$ cat config.mk
export PLATFORM = asap7
export DESIGN_NAME = pc_next_unit
export DESIGN_NICKNAME = d
export VERILOG_FILES = /design/src/rtl/pc_next_unit_pkg.sv /design/src/rtl/pc_next_unit_branch_cond.sv /design/src/rtl/pc_next_unit.sv
export SDC_FILE = /design/constraint.sdc
export NUM_CORES = 1
export LEC_CHECK = 0
export ABC_CLOCK_PERIOD_IN_PS = 300
export CORE_UTILIZATION = 59
export CORNER = BC
export DETAILED_ROUTE_END_ITERATION = 16
export DONT_BUFFER_PORTS = 1
export PLACE_DENSITY = 0.77
export SETUP_SLACK_MARGIN = 2.0
export SKIP_CTS_REPAIR_TIMING = 1
export SLEW_MARGIN = 10
export SYNTH_ARGS = -nofsm -noshare
export SYNTH_HDL_FRONTEND = slang
export SYNTH_SLANG_ARGS = --single-unit
$ cat constraint.sdc
# times in ps, capacitances in fF
create_clock -name clk -period 300 [get_ports clk]
set_input_delay 60 -clock clk [delete_from_list [all_inputs] [get_ports clk]]
set_output_delay 60 -clock clk [all_outputs]
set_load 2 [all_outputs]
$ cat src/rtl/pc_next_unit_pkg.sv
// Shared constants for the program-counter unit: B-type funct3 encodings and FSM states.
package pc_pkg;

  localparam logic [2:0] F3_BEQ  = 3'b000;
  localparam logic [2:0] F3_BNE  = 3'b001;
  localparam logic [2:0] F3_BLT  = 3'b100;
  localparam logic [2:0] F3_BGE  = 3'b101;
  localparam logic [2:0] F3_BLTU = 3'b110;
  localparam logic [2:0] F3_BGEU = 3'b111;

  typedef enum logic [1:0] {
    BOOT  = 2'd0,
    RUN   = 2'd1,
    FLUSH = 2'd2
  } pc_state_e;

endpackage

$ cat src/rtl/pc_next_unit_branch_cond.sv
// Resolves the B-type branch condition from funct3 and the ALU compare flags.
module branch_cond
  import pc_pkg::*;
(
  input  logic [2:0] funct3,
  input  logic       zero,
  input  logic       lt,
  input  logic       ltu,
  output logic       cond
);

  always_comb begin
    cond = 1'b0;
    case (funct3)
      F3_BEQ:  cond = zero;
      F3_BNE:  cond = ~zero;
      F3_BLT:  cond = lt;
      F3_BGE:  cond = ~lt;
      F3_BLTU: cond = ltu;
      F3_BGEU: cond = ~ltu;
      default: cond = 1'b0;
    endcase
  end

endmodule

$ cat src/rtl/pc_next_unit.sv
// Registered PC with next-PC selection (seq/branch/JAL/JALR), stall hold, boot cycle and flush pulse.
// Optional build macro MISALIGN_TRAP_EN redirects misaligned targets to TRAP_VEC and pulses misaligned.
module pc_next_unit
  import pc_pkg::*;
#(
  parameter int              XLEN     = 32,
  parameter logic [XLEN-1:0] RESET_PC = '0,
  parameter int              INC      = 4
`ifdef MISALIGN_TRAP_EN
  ,
  parameter logic [XLEN-1:0] TRAP_VEC = XLEN'('h4)
`endif
) (
  input  logic            clk,
  input  logic            reset,
  input  logic            stall,
  input  logic            branch,
  input  logic            jump,
  input  logic            jalr,
  input  logic [2:0]      funct3,
  input  logic            zero,
  input  logic            lt,
  input  logic            ltu,
  input  logic [XLEN-1:0] imm,
  input  logic [XLEN-1:0] rs1,
  output logic [XLEN-1:0] pc,
  output logic [XLEN-1:0] pc_plus,
  output logic            pc_valid,
  output logic            flush,
  output logic            taken,
  output logic            misaligned,
  output pc_state_e       dbg_state
);

  localparam logic [XLEN-1:0] INC_W = XLEN'(INC);

  pc_state_e       state_q, state_d;
  logic [XLEN-1:0] pc_q, pc_d;
  logic [XLEN-1:0] pc_inc, br_target, jalr_sum, target, redirect_pc;
  logic            cond, redirect_req;

  branch_cond u_branch_cond (
    .funct3 (funct3),
    .zero   (zero),
    .lt     (lt),
    .ltu    (ltu),
    .cond   (cond)
  );

  assign pc_inc    = pc_q + INC_W;
  assign br_target = pc_q + imm;
  assign jalr_sum  = rs1 + imm;
  // JALR clears bit 0; JAL and branches share the pc-relative adder.
  assign target    = jalr ? (jalr_sum & ~XLEN'(1)) : br_target;

  assign redirect_req = jalr | jump | (branch & cond);
  assign taken        = (state_q != BOOT) & ~stall & redirect_req;

`ifdef MISALIGN_TRAP_EN
  logic target_mis, mis_q;
  assign target_mis  = |target[1:0];
  assign redirect_pc = target_mis ? TRAP_VEC : target;

  always_ff @(posedge clk or posedge reset) begin
    if (reset) mis_q <= 1'b0;
    else       mis_q <= taken & target_mis;
  end
  assign misaligned = mis_q;
`else
  assign redirect_pc = target;
  assign misaligned  = 1'b0;
`endif

  always_comb begin
    pc_d = pc_q;
    if (taken)                             pc_d = redirect_pc;
    else if ((state_q != BOOT) && !stall)  pc_d = pc_inc;
  end

  always_comb begin
    state_d = state_q;
    if (!stall) begin
      case (state_q)
        BOOT:    state_d = RUN;
        RUN:     state_d = taken ? FLUSH : RUN;
        FLUSH:   state_d = taken ? FLUSH : RUN;
        default: state_d = BOOT;
      endcase
    end
  end

  always_ff @(posedge clk or posedge reset) begin
    if (reset) begin
      pc_q    <= RESET_PC;
      state_q <= BOOT;
    end else begin
      pc_q    <= pc_d;
      state_q <= state_d;
    end
  end

  assign pc        = pc_q;
  assign pc_plus   = pc_inc;
  assign pc_valid  = (state_q != BOOT);
  assign flush     = (state_q == FLUSH);
  assign dbg_state = state_q;

endmodule
==> out/metrics.cfg, run 1 <==
[outcome]
outcome = complete, but fails checks
violations = setup timing

[sta]
fmax_ghz = 2.932
worst_pin_slew_ps = 123.0
setup_slack_ps = -41.02
setup_violations = 17
skew_ps = 3.161
final-hold-violation-count = 0
fin_crit_sh_pct = 113.7
maxSlewHeadroom_pct = 61.57
min_period_ps = 341.0
grt_setup_unrepaired = true
whs_ps = 14.64
drv_slew = 0

[detailed_routing]
routed-wl-m4_um = 469
drc_errors = 0
drt-m2-wl_um = 988
route.m3.wl_um = 1531
routed_wl_um = 3110
num_vias = 9875
drt_iter0_drc = 223
wl_per_cell_um = 2.764
ant_nets = 0
vias_per_cell = 8.778
dr.pass1.iters = 4

[hold_path]
hold_class = input pin to register
worstHoldStart = stall
hold_depth = 1
holdPathEnd = dbg_state[1]

[grt]
grt_pass1_wl_um = 4559
use_m3_pct = 30.69
grt.busiest_layer = M3
grt_pass1_vias = 8500
use_m2_pct = 30.25
grt_use_total_pct = 14.47
grt_max_degree = 51
grtUsagem4_pct = 5.783
gr-total-overflow = 0

[finish]
antennaDiodeCount = 0
nNetsFinal = 1101
area_delta_synth_final_pct = 6.794
finalCoreUtilization_pct = 63.82
mostFrequentLayoutCell = AND2x2
final_cell_mix = 126 x AND2x2, 104 x AO21x1, 77 x XNOR2x2
final_layout_size_suffix_gt1_share_pct = 48.58

[setup_path]
r2r_end = pc[30]
critical_path_class = register to output port
cp_num_buf_inv = 1
crit_required_ps = 240
cp_slowest_cell = DFFASRHQNx1
reg2regPathDepth = 9
max_stage_delay_ps = 43
critPathMaxFanout = 4
crit_path_start_kind = register
path_common_cell = OR5x1
rrSetupSlack_ps = 4
worstPathArrival_ps = 281
path_cells = OR5x1 > OR5x1 > BUFx3 > OR2x2 > OR3x2 > OR3x1 > XNOR2x2
worstSetupEndpointType = output port
worstReg2RegStart = pc[6]
cp_top_family = simple AND/OR/NAND/NOR gates

[yosys]
avgSynthCellArea_um2 = 0.1167
synth-seq-cells = 34
synthesis.instances = 975
ys_seq_area_share_pct = 11.33
synth-xor-area-share_pct = 18.50
synth_top_cells_by_area = DFFASRHQNx1 11%, XNOR2x2 11%, AND2x2 10%, AO21x1 8.1%, XOR2x2 7.3%
synth.cell_area_um2 = 113.8
synth_compound_area_share_pct = 31.08
synth_fa_ha_area_share_pct = 3.243
ys_types = 42
synth_top_area_share_pct = 11.33
synthFlopType = DFFASRHQNx1
synth_simple_gate_area_share_pct = 30.29
synth_comb_area_leader = compound AO/OA/AOI/OAI gates
async_reset_ff_share_pct = 100.0
yosys_warnings = 1
yosysTopAreaCell = DFFASRHQNx1

[placement]
hpwl_um = 2523
place_congestion = 0.6365
dp_slack_ps = -6.670
io_buffers = 0

[clock_network]
cts.sinks = 34
h-tree-depth = 2
clk_path_buf_depth = 2
cts_root_buf = BUFx4
clk_pin_slew_ps = 18
clock_latency_ps = 44
cts_tree = done
cts_made_buffers = 5

[power]
p_leak_nw = 84.42
p_per_area_nw_per_um2 = 22980
pwr-share-clk_pct = 5.4
p_sw_w = 0.001248
vdd_drop_max_uv = 5817
comb_power_share_pct = 80.3
internal_power_w = 0.001544
power_frac_seq_pct = 14.4
switching_share_pct = 44.69

[floorplanning]
start_util_pct = 59.76
ios = 146
dieWidth_um = 15.89
floorplan.die_area_um2 = 252.3
die_y_um = 15.89
core_area_um2 = 190.4
rows = 51

[flow_run]
drv_cap = 0

-- power groups by stage --
stage          logic [W]  clock network (W)  registers [W]
6_report         0.00224           0.000150       0.000402
5_1_grt          0.00231           0.000156       0.000407
4_1_cts          0.00221           0.000150       0.000400
3_5_place_dp     0.00220                  0       0.000406
3_3_place_gp     0.00220                  0       0.000404
2_1_floorplan    0.00196                  0       0.000372
-- sequential cells by signal, indices dropped and copies added, names as in the netlist --
signal / flops
dbg_state: 2
pc: 32
-- logic make-up (layout without fill, tap and decap cells) --
group                    after synthesis  in the layout
AND/OR/NAND/NOR                      373            373
AO/OA/AOI/OAI                        302            302
XOR/XNOR                             131            131
buffers and inverters                106            121
flip-flops                            34             34
adder cells (fa/ha/maj)               27             27
other                                  2             35
-- worst max path at each step --
stage / cells after the start / end / startpoint / slack, ps
after global placement: 11 / pc[24] / imm[0] / -6
after CTS: 7 / pc_plus[29] / pc[5] / -43
after detailed placement: 11 / pc[20] / imm[0] / -7
final: 7 / pc_plus[20] / pc[6] / -41
after global routing: 7 / pc_plus[20] / pc[6] / -47
after floorplan: 8 / pc_plus[29] / pc[2] / -34
-- cells in the mapped netlist, drive strengths merged (5+ instances only) --
library cell / n
OR3: 42
OR5: 8
AO221: 22
NAND2: 35
AO32: 15
XNOR2: 79
NAND3: 9
OR4: 9
AND4: 23
OA21: 33
BUF: 52
AO21: 105
OR2: 47
OAI21: 21
MAJ: 25
DFFASRHQN: 34
AOI21: 15
INV: 54
NOR2: 16
OA31: 5
AND2: 132
AOI211: 6
OA211: 34
OA22: 6
XOR2: 52
AO22: 19
AND3: 44
-- metal layers --
metal,up-vias,share of wire (%)
M1,3566,-
M2,5359,32
M3,827,49
M4,123,15
M5,0,3.9
M6,0,0
M7,-,0
-- per-stage QoR --
step | cell area (um^2) | total power [W] | TNS [ps] | std cells
global route | 121.5 | 0.002872 | -580.7 | 1125
floorplan | 115.4 | 0.002328 | -155.8 | 1008
global placement | 119.4 | 0.002599 | -11.56 | 1110
detailed placement | 119.4 | 0.002609 | -13.02 | 1110
finish | 121.5 | 0.002792 | -466.9 | 1125
CTS | 120.3 | 0.002761 | -456.6 | 1117
-- layout make-up --
cell class | instances | area (um^2)
tap | 102 | 2.974
tie | 35 | 1.531
sequential | 34 | 12.89
timing repair buffer | 60 | 5.657
clock buffer | 7 | 0.9769
multi-input combinational | 833 | 95.06
inverter | 54 | 2.391
fill | 1133 | 68.88
Note: power is estimated with default switching activity, not from simulation.
==> run 2: changes to the inputs <==
SYNTH_HIERARCHICAL = 1   (was not set)
SYNTH_MINIMUM_KEEP_SIZE = 0   (was not set)
==> run 2 against run 1 <==
- the run still ends with setup timing unresolved
- non-clock buffer count is 25 higher
- sequential share of layout area is 0.78 points higher
- count of clock-buffer cells in the layout is 1 lower
- utilization is 2.2 points higher
- die area is 7.7% lower
- wire length is 15% lower
- clock power is 22% lower
- power is 0.92% lower
- sequential power is 7.0% lower
- via count is 12% lower
- flip-flop and latch count stayed put
- design area is 6.9% lower
==> out/metrics.cfg, run 2 <==
[outcome]
outcome = complete, but fails checks
violations = setup timing

[yosys]
synth_top_area_share_pct = 14.69
async_reset_ff_share_pct = 100.0
avgSynthCellArea_um2 = 0.1183
ys_seq_area_share_pct = 12.42
netlist_top_cells_count = 134 x AND2x2, 115 x AO21x1, 95 x XNOR2x2, 55 x XOR2x2, 52 x BUFx2
ys_types = 39
synth.cell_area_um2 = 103.8
yosysTopAreaCell = XNOR2x2
synth_top_cells_by_area = XNOR2x2 15%, DFFASRHQNx1 12%, AND2x2 11%, AO21x1 9.7%, XOR2x2 8.5%
synth-seq-cells = 34
synthesis.instances = 877
yosys_warnings = 33
synthFlopType = DFFASRHQNx1
yosysMostFrequentCell = AND2x2

[setup_path]
cp_slowest_cell = DFFASRHQNx1
worstPathArrival_ps = 333
crit_path_start_kind = register
cp_num_buf_inv = 1
cp_top_family = simple AND/OR/NAND/NOR gates
path_common_cell = OR5x1
max_stage_delay_ps = 44
critPathMaxFanout = 3
path_cells = OR5x1 > OR4x1 > OR5x1 > OR5x1 > OR4x2 > OR5x2 > BUFx3 > XNOR2x2
crit_required_ps = 240
critical_path_class = register to output port
worstSetupEndpointType = output port

[sta]
drv_slew = 0
final-hold-violation-count = 0
grt_setup_unrepaired = true
fmax_ghz = 2.545
skew_ps = 2.375
setup_slack_ps = -92.92
min_period_ps = 392.9
maxSlewHeadroom_pct = 71.86
worst_pin_slew_ps = 90.05
fin_crit_sh_pct = 131.0
setup_violations = 32

[clock_network]
clk_pin_slew_ps = 17
cts_root_buf = BUFx4
h-tree-depth = 2
cts.sinks = 34
clock_latency_ps = 42
cts_tree = done
cts_made_buffers = 5
clk_path_buf_depth = 2

[flow_run]
drv_cap = 0

[placement]
io_buffers = 0
hpwl_um = 2165
place_congestion = 0.6201
placed_cell_area_um2 = 110.0
dp_cells = 1017

[floorplanning]
ios = 146
dieWidth_um = 15.26
start_util_pct = 60.51
die_y_um = 15.26
floorplan.die_area_um2 = 232.9
rows = 48
core_area_um2 = 171.5

[detailed_routing]
ant_nets = 0
drt_iter0_drc = 222
num_vias = 8673
routed_wl_um = 2630
drc_errors = 0
dr.pass1.iters = 4
wl_per_cell_um = 2.522
vias_per_cell = 8.315

[power]
comb_power_share_pct = 82.2
pwr-share-clk_pct = 4.2
design_power_total_w = 0.002766
vdd_drop_max_uv = 5436
switching_share_pct = 41.83
power_frac_seq_pct = 13.5
p_sw_w = 0.001157
p_per_area_nw_per_um2 = 24450
internal_power_w = 0.001609
p_leak_nw = 82.29

[finish]
final_cell_mix = 129 x AND2x2, 115 x AO21x1, 95 x XNOR2x2
final-seq-area_um2 = 12.89
final_layout_size_suffix_gt1_share_pct = 55.44
n_fill_cell = 919
finalInstanceArea_um2 = 113.1
multi_input_area_um2 = 85.00
nNetsFinal = 1025
area_delta_synth_final_pct = 9.036
finalNonFillerCells = 1043
antennaDiodeCount = 0
largest_register_ffs = 32
mostFrequentLayoutCell = AND2x2

[grt]
grt_pass1_wl_um = 3978
grt_max_degree = 35
gr-total-overflow = 0
grt_use_total_pct = 13.41
grt_pass1_vias = 7832

[hold_path]
hold_class = input pin to register

run 2: cell count changes after synthesis, moves of 10 or more:
cell     previous run  this run
AND4x1             23         9
AO21x1            105       115
MAJx2              25        48
NAND2x1            35        19
OA21x2             33        20
OR2x2              47        28
OR3x1              38        26
XNOR2x2            77        95
run 2: cells by family after synthesis:
kind of cell / after synthesis / synth area share (%)
AO/OA/AOI/OAI: 257 / 27.56
XOR/XNOR: 150 / 23.19
adder cells (fa/ha/maj): 50 / 6.464
buffers and inverters: 105 / 6.015
flip-flops: 34 / 12.42
other: 2 / 0.08432
AND/OR/NAND/NOR: 279 / 24.27
run 2: final timing paths:
kind | start | to | slack (ps) | depth (start not counted)
max in group asynchronous | reset | pc[19] | 246 | 2
max | pc[5] | pc_plus[29] | -93 | 8
min | stall | dbg_state[1] | 20 | 1
min reg2reg | pc[22] | pc[22] | 50 | 1
max reg2reg | pc[5] | pc[31] | -34 | 11
min in group asynchronous | reset | dbg_state[0] | 31 | 2
run 2: area by class of cell:
cell class,count,area share [%]
multi-input cells,736,75.14
flip-flops and latches,34,11.39
repair buffers,85,7.037
well taps,96,2.475
inverters,50,1.933
tie cells,35,1.353
clock buffers,6,0.6057
clock inverters,1,0.06444
run 2: worst reg2reg max path, delay by kind of cell, from the launching register on:
family                 cells  stage delay (ps)
and+or+nand+nor            8              235
buffers and inverters      1               18
AOI/OAI and AO/OA          2               23
DFF                        1               44
run 2: per-stage QoR:
stage | setup slack (ps) | hold WS (ps) | setup TNS, ps | util (%)
floorplan | -127.1 | 49.63 | -1366 | -
global placement | -41.43 | 49.28 | -439.3 | 64.14
detailed placement | -44.79 | 50.06 | -487.2 | 64.14
CTS | -93.18 | 18.25 | -1035 | 64.58
global route | -99.20 | 18.37 | -1211 | 65.98
finish | -92.92 | 19.84 | -1011 | 65.98
run 2: routing by layer:
layer | routed length, um | GRT usage, %
M5 | 109 | 3.289
M3 | 1296 | 28.56
M6 | 0 | 0
M2 | 836 | 28.68
M7 | 0 | 0
M4 | 387 | 4.208
run 2: power groups by stage:
stage	combinational, W	clock, W	sequential (W)
6_report	0.00227	0.000117	0.000374
5_1_grt	0.00235	0.000123	0.000379
4_1_cts	0.00222	0.000117	0.000373
3_5_place_dp	0.00222	0	0.000378
3_3_place_gp	0.00220	0	0.000375
2_1_floorplan	0.00191	0	0.000370
==> run 3: changes to the inputs <==
ABC_AREA = 1   (was not set)
CORE_UTILIZATION = 60   (was 59)
PLACE_DENSITY = 0.78   (was 0.77)
==> run 3 against run 2 <==
- the run still ends with setup timing unresolved
- power increased by 21%
- die area is 33% higher
- wire length rose by 37%
- fmax is 28% higher
- register-to-register slack better by 58 ps
- synthesized cell count up 51%
- via count increased by 27%
- worst hold slack got worse by 4.5 ps
- first-iteration DRC count down 22%
- combinational power grew 23%
- clock skew grew 2.0 ps
- global-route usage is 0.44 points higher
- largest power group unchanged
==> out/metrics.cfg, run 3 <==
[outcome]
outcome = complete, but fails checks
violations = setup timing

[finish]
antennaDiodeCount = 0
final_layout_size_suffix_gt1_share_pct = 29.63
largest_register_ffs = 32
n_fill_cell = 1441
mostFrequentLayoutCell = OAI21x1
nNetsFinal = 1427
final_cell_mix = 178 x OAI21x1, 177 x NAND2x1, 152 x INVx1
multi_input_area_um2 = 116.3
finalCoreUtilization_pct = 62.33
final-seq-area_um2 = 12.89
area_delta_synth_final_pct = 1.882

[detailed_routing]
num_vias = 11010
drt_iter0_drc = 174
ant_nets = 0
dr.pass1.iters = 4
vias_per_cell = 7.517
wl_per_cell_um = 2.452
drc_errors = 0
routed_wl_um = 3590

[sta]
whs_ps = 15.32
setup_slack_ps = -6.081
fmax_ghz = 3.267
skew_ps = 4.332
drv_slew = 0
fin_crit_sh_pct = 102.0
maxSlewHeadroom_pct = 60.64
min_period_ps = 306.1
worst_pin_slew_ps = 126.0
final-hold-violation-count = 0
setup_violations = 8
grt_setup_unrepaired = true

[placement]
place_congestion = 0.6048
dp_slack_ps = 24.51
io_buffers = 0
hpwl_um = 3135

[yosys]
synthesis.instances = 1326
synth.cell_area_um2 = 146.4
ys_types = 49
synth_top_area_share_pct = 14.18
synthFlopType = DFFASRHQNx1
synth-seq-cells = 34
yosysMostFrequentCell = NAND2x1
yosys_warnings = 33
async_reset_ff_share_pct = 100.0
avgSynthCellArea_um2 = 0.1104
synth_top_cells_by_area = OAI21x1 14%, NAND2x1 11%, XOR2x2 9.5%, AOI21x1 9.3%, DFFASRHQNx1 8.8%
yosysTopAreaCell = OAI21x1
ys_seq_area_share_pct = 8.802
netlist_top_cells_count = 180 x NAND2x1, 178 x OAI21x1, 157 x INVx1, 142 x NOR2x1, 117 x AOI21x1

[setup_path]
critical_path_class = register to output port
crit_path_start_kind = register
worstReg2RegStart = pc[0]
crit_required_ps = 240
worstSetupEndpointType = output port
rrSetupSlack_ps = 23
reg2regPathDepth = 13
worstPathArrival_ps = 246
r2r_end = pc[28]
critPathMaxFanout = 6

[hold_path]
hold_class = input pin to register
worstHoldStart = stall
hold_depth = 1
holdPathEnd = dbg_state[1]

[floorplanning]
floorplan.die_area_um2 = 310.5
start_util_pct = 61.18
die_y_um = 17.62
dieWidth_um = 17.62
ios = 146
rows = 57
core_area_um2 = 239.3

[power]
design_power_total_w = 0.003360
power_frac_seq_pct = 12.9
pwr-share-clk_pct = 3.9
switching_share_pct = 57.73
p_sw_w = 0.001940
vdd_drop_max_uv = 9955
comb_power_share_pct = 83.2
p_per_area_nw_per_um2 = 22520
internal_power_w = 0.001420
p_leak_nw = 91.96

[clock_network]
clk_path_buf_depth = 2
cts.sinks = 34
cts_tree = done
h-tree-depth = 2
cts_root_buf = BUFx4
cts_made_buffers = 5
clock_latency_ps = 45
clk_pin_slew_ps = 20

[flow_run]
drv_cap = 0

[grt]
grt_pass1_wl_um = 5279
grt_max_degree = 29
gr-total-overflow = 0
grt_pass1_vias = 9876
grt_use_total_pct = 13.85

run 3: cell count changes after synthesis, sizes merged, moves of 27 or more:
cell / change
NAND2: +204
NOR2: +164
INV: +157
OAI21: +152
AOI21: +110
AND2: -86
XNOR2: -66
AO21: -56
MAJ: -35
XOR2: +35
AND3: -31
OR3: -27
run 3: how the worst max path moves through the flow:
stage            from     endpoint  slack, ps  cells past startpoint
6_report        pc[8]  pc_plus[17]         -6                      7
5_1_grt         pc[8]  pc_plus[18]        -11                      7
4_1_cts         pc[9]  pc_plus[29]        -19                      7
3_5_place_dp   imm[0]       pc[20]         25                     12
3_3_place_gp   imm[0]       pc[20]         29                     12
2_1_floorplan   pc[2]  pc_plus[29]         32                      8
run 3: worst max-delay path, stage by stage (launching register included):
cell and delay (ps):
DFFASRHQNx1 56, NOR2x1 17, AND3x1 22, AND4x2 42, BUFx3 20, NAND2x1 7, XOR2x2 26, INVx3 7
run 3: kinds of logic after synthesis:
| logic type | share of synthesized area [%] |
|---|---|
| buffers and inverters | 12.13 |
| other | 0.05974 |
| AOI/OAI and AO/OA | 30.34 |
| xor gates and xnor gates | 13.08 |
| adders and majority gates | 1.444 |
| and+or+nand+nor | 34.14 |
| DFF | 8.802 |
run 3: power by group through the flow:
stage	sequential, W	combinational (W)	clock (W)
after floorplan	0.000372	0.00262	0
after global placement	0.000445	0.00268	0
after detailed placement	0.000446	0.00271	0
after CTS	0.000443	0.00271	0.000129
after global routing	0.000439	0.00289	0.000136
final	0.000434	0.00280	0.000129
run 3: final cells by class:
| type | count | share of cell area [%] |
|---|---|---|
| clock inverters | 2 | 0.09773 |
| flip-flops and latches | 34 | 8.640 |
| repair buffers | 47 | 2.834 |
| clock buffers | 6 | 0.4593 |
| tie cells | 35 | 1.026 |
| inverters | 207 | 6.763 |
| well taps | 114 | 2.228 |
| multi-input cells | 1019 | 77.95 |
run 3: per-stage QoR:
stage          instance area (um^2)  instances  TNS [ps]
6_report                      149.2       1464    -27.66
5_1_grt                       149.2       1464    -92.78
4_1_cts                       146.2       1437    -115.0
3_5_place_dp                  145.4       1429         0
3_3_place_gp                  145.4       1429         0
2_1_floorplan                 147.9       1359         0
run 3: per-layer routing:
metal	GRT usage, %	up-vias	wire [um]
M3	30.62	738	1840
M6	0	0	0
M5	2.817	0	134
M2	28.75	5990	1177
M7	0	-	0
M1	-	4176	-
M4	4.615	101	437
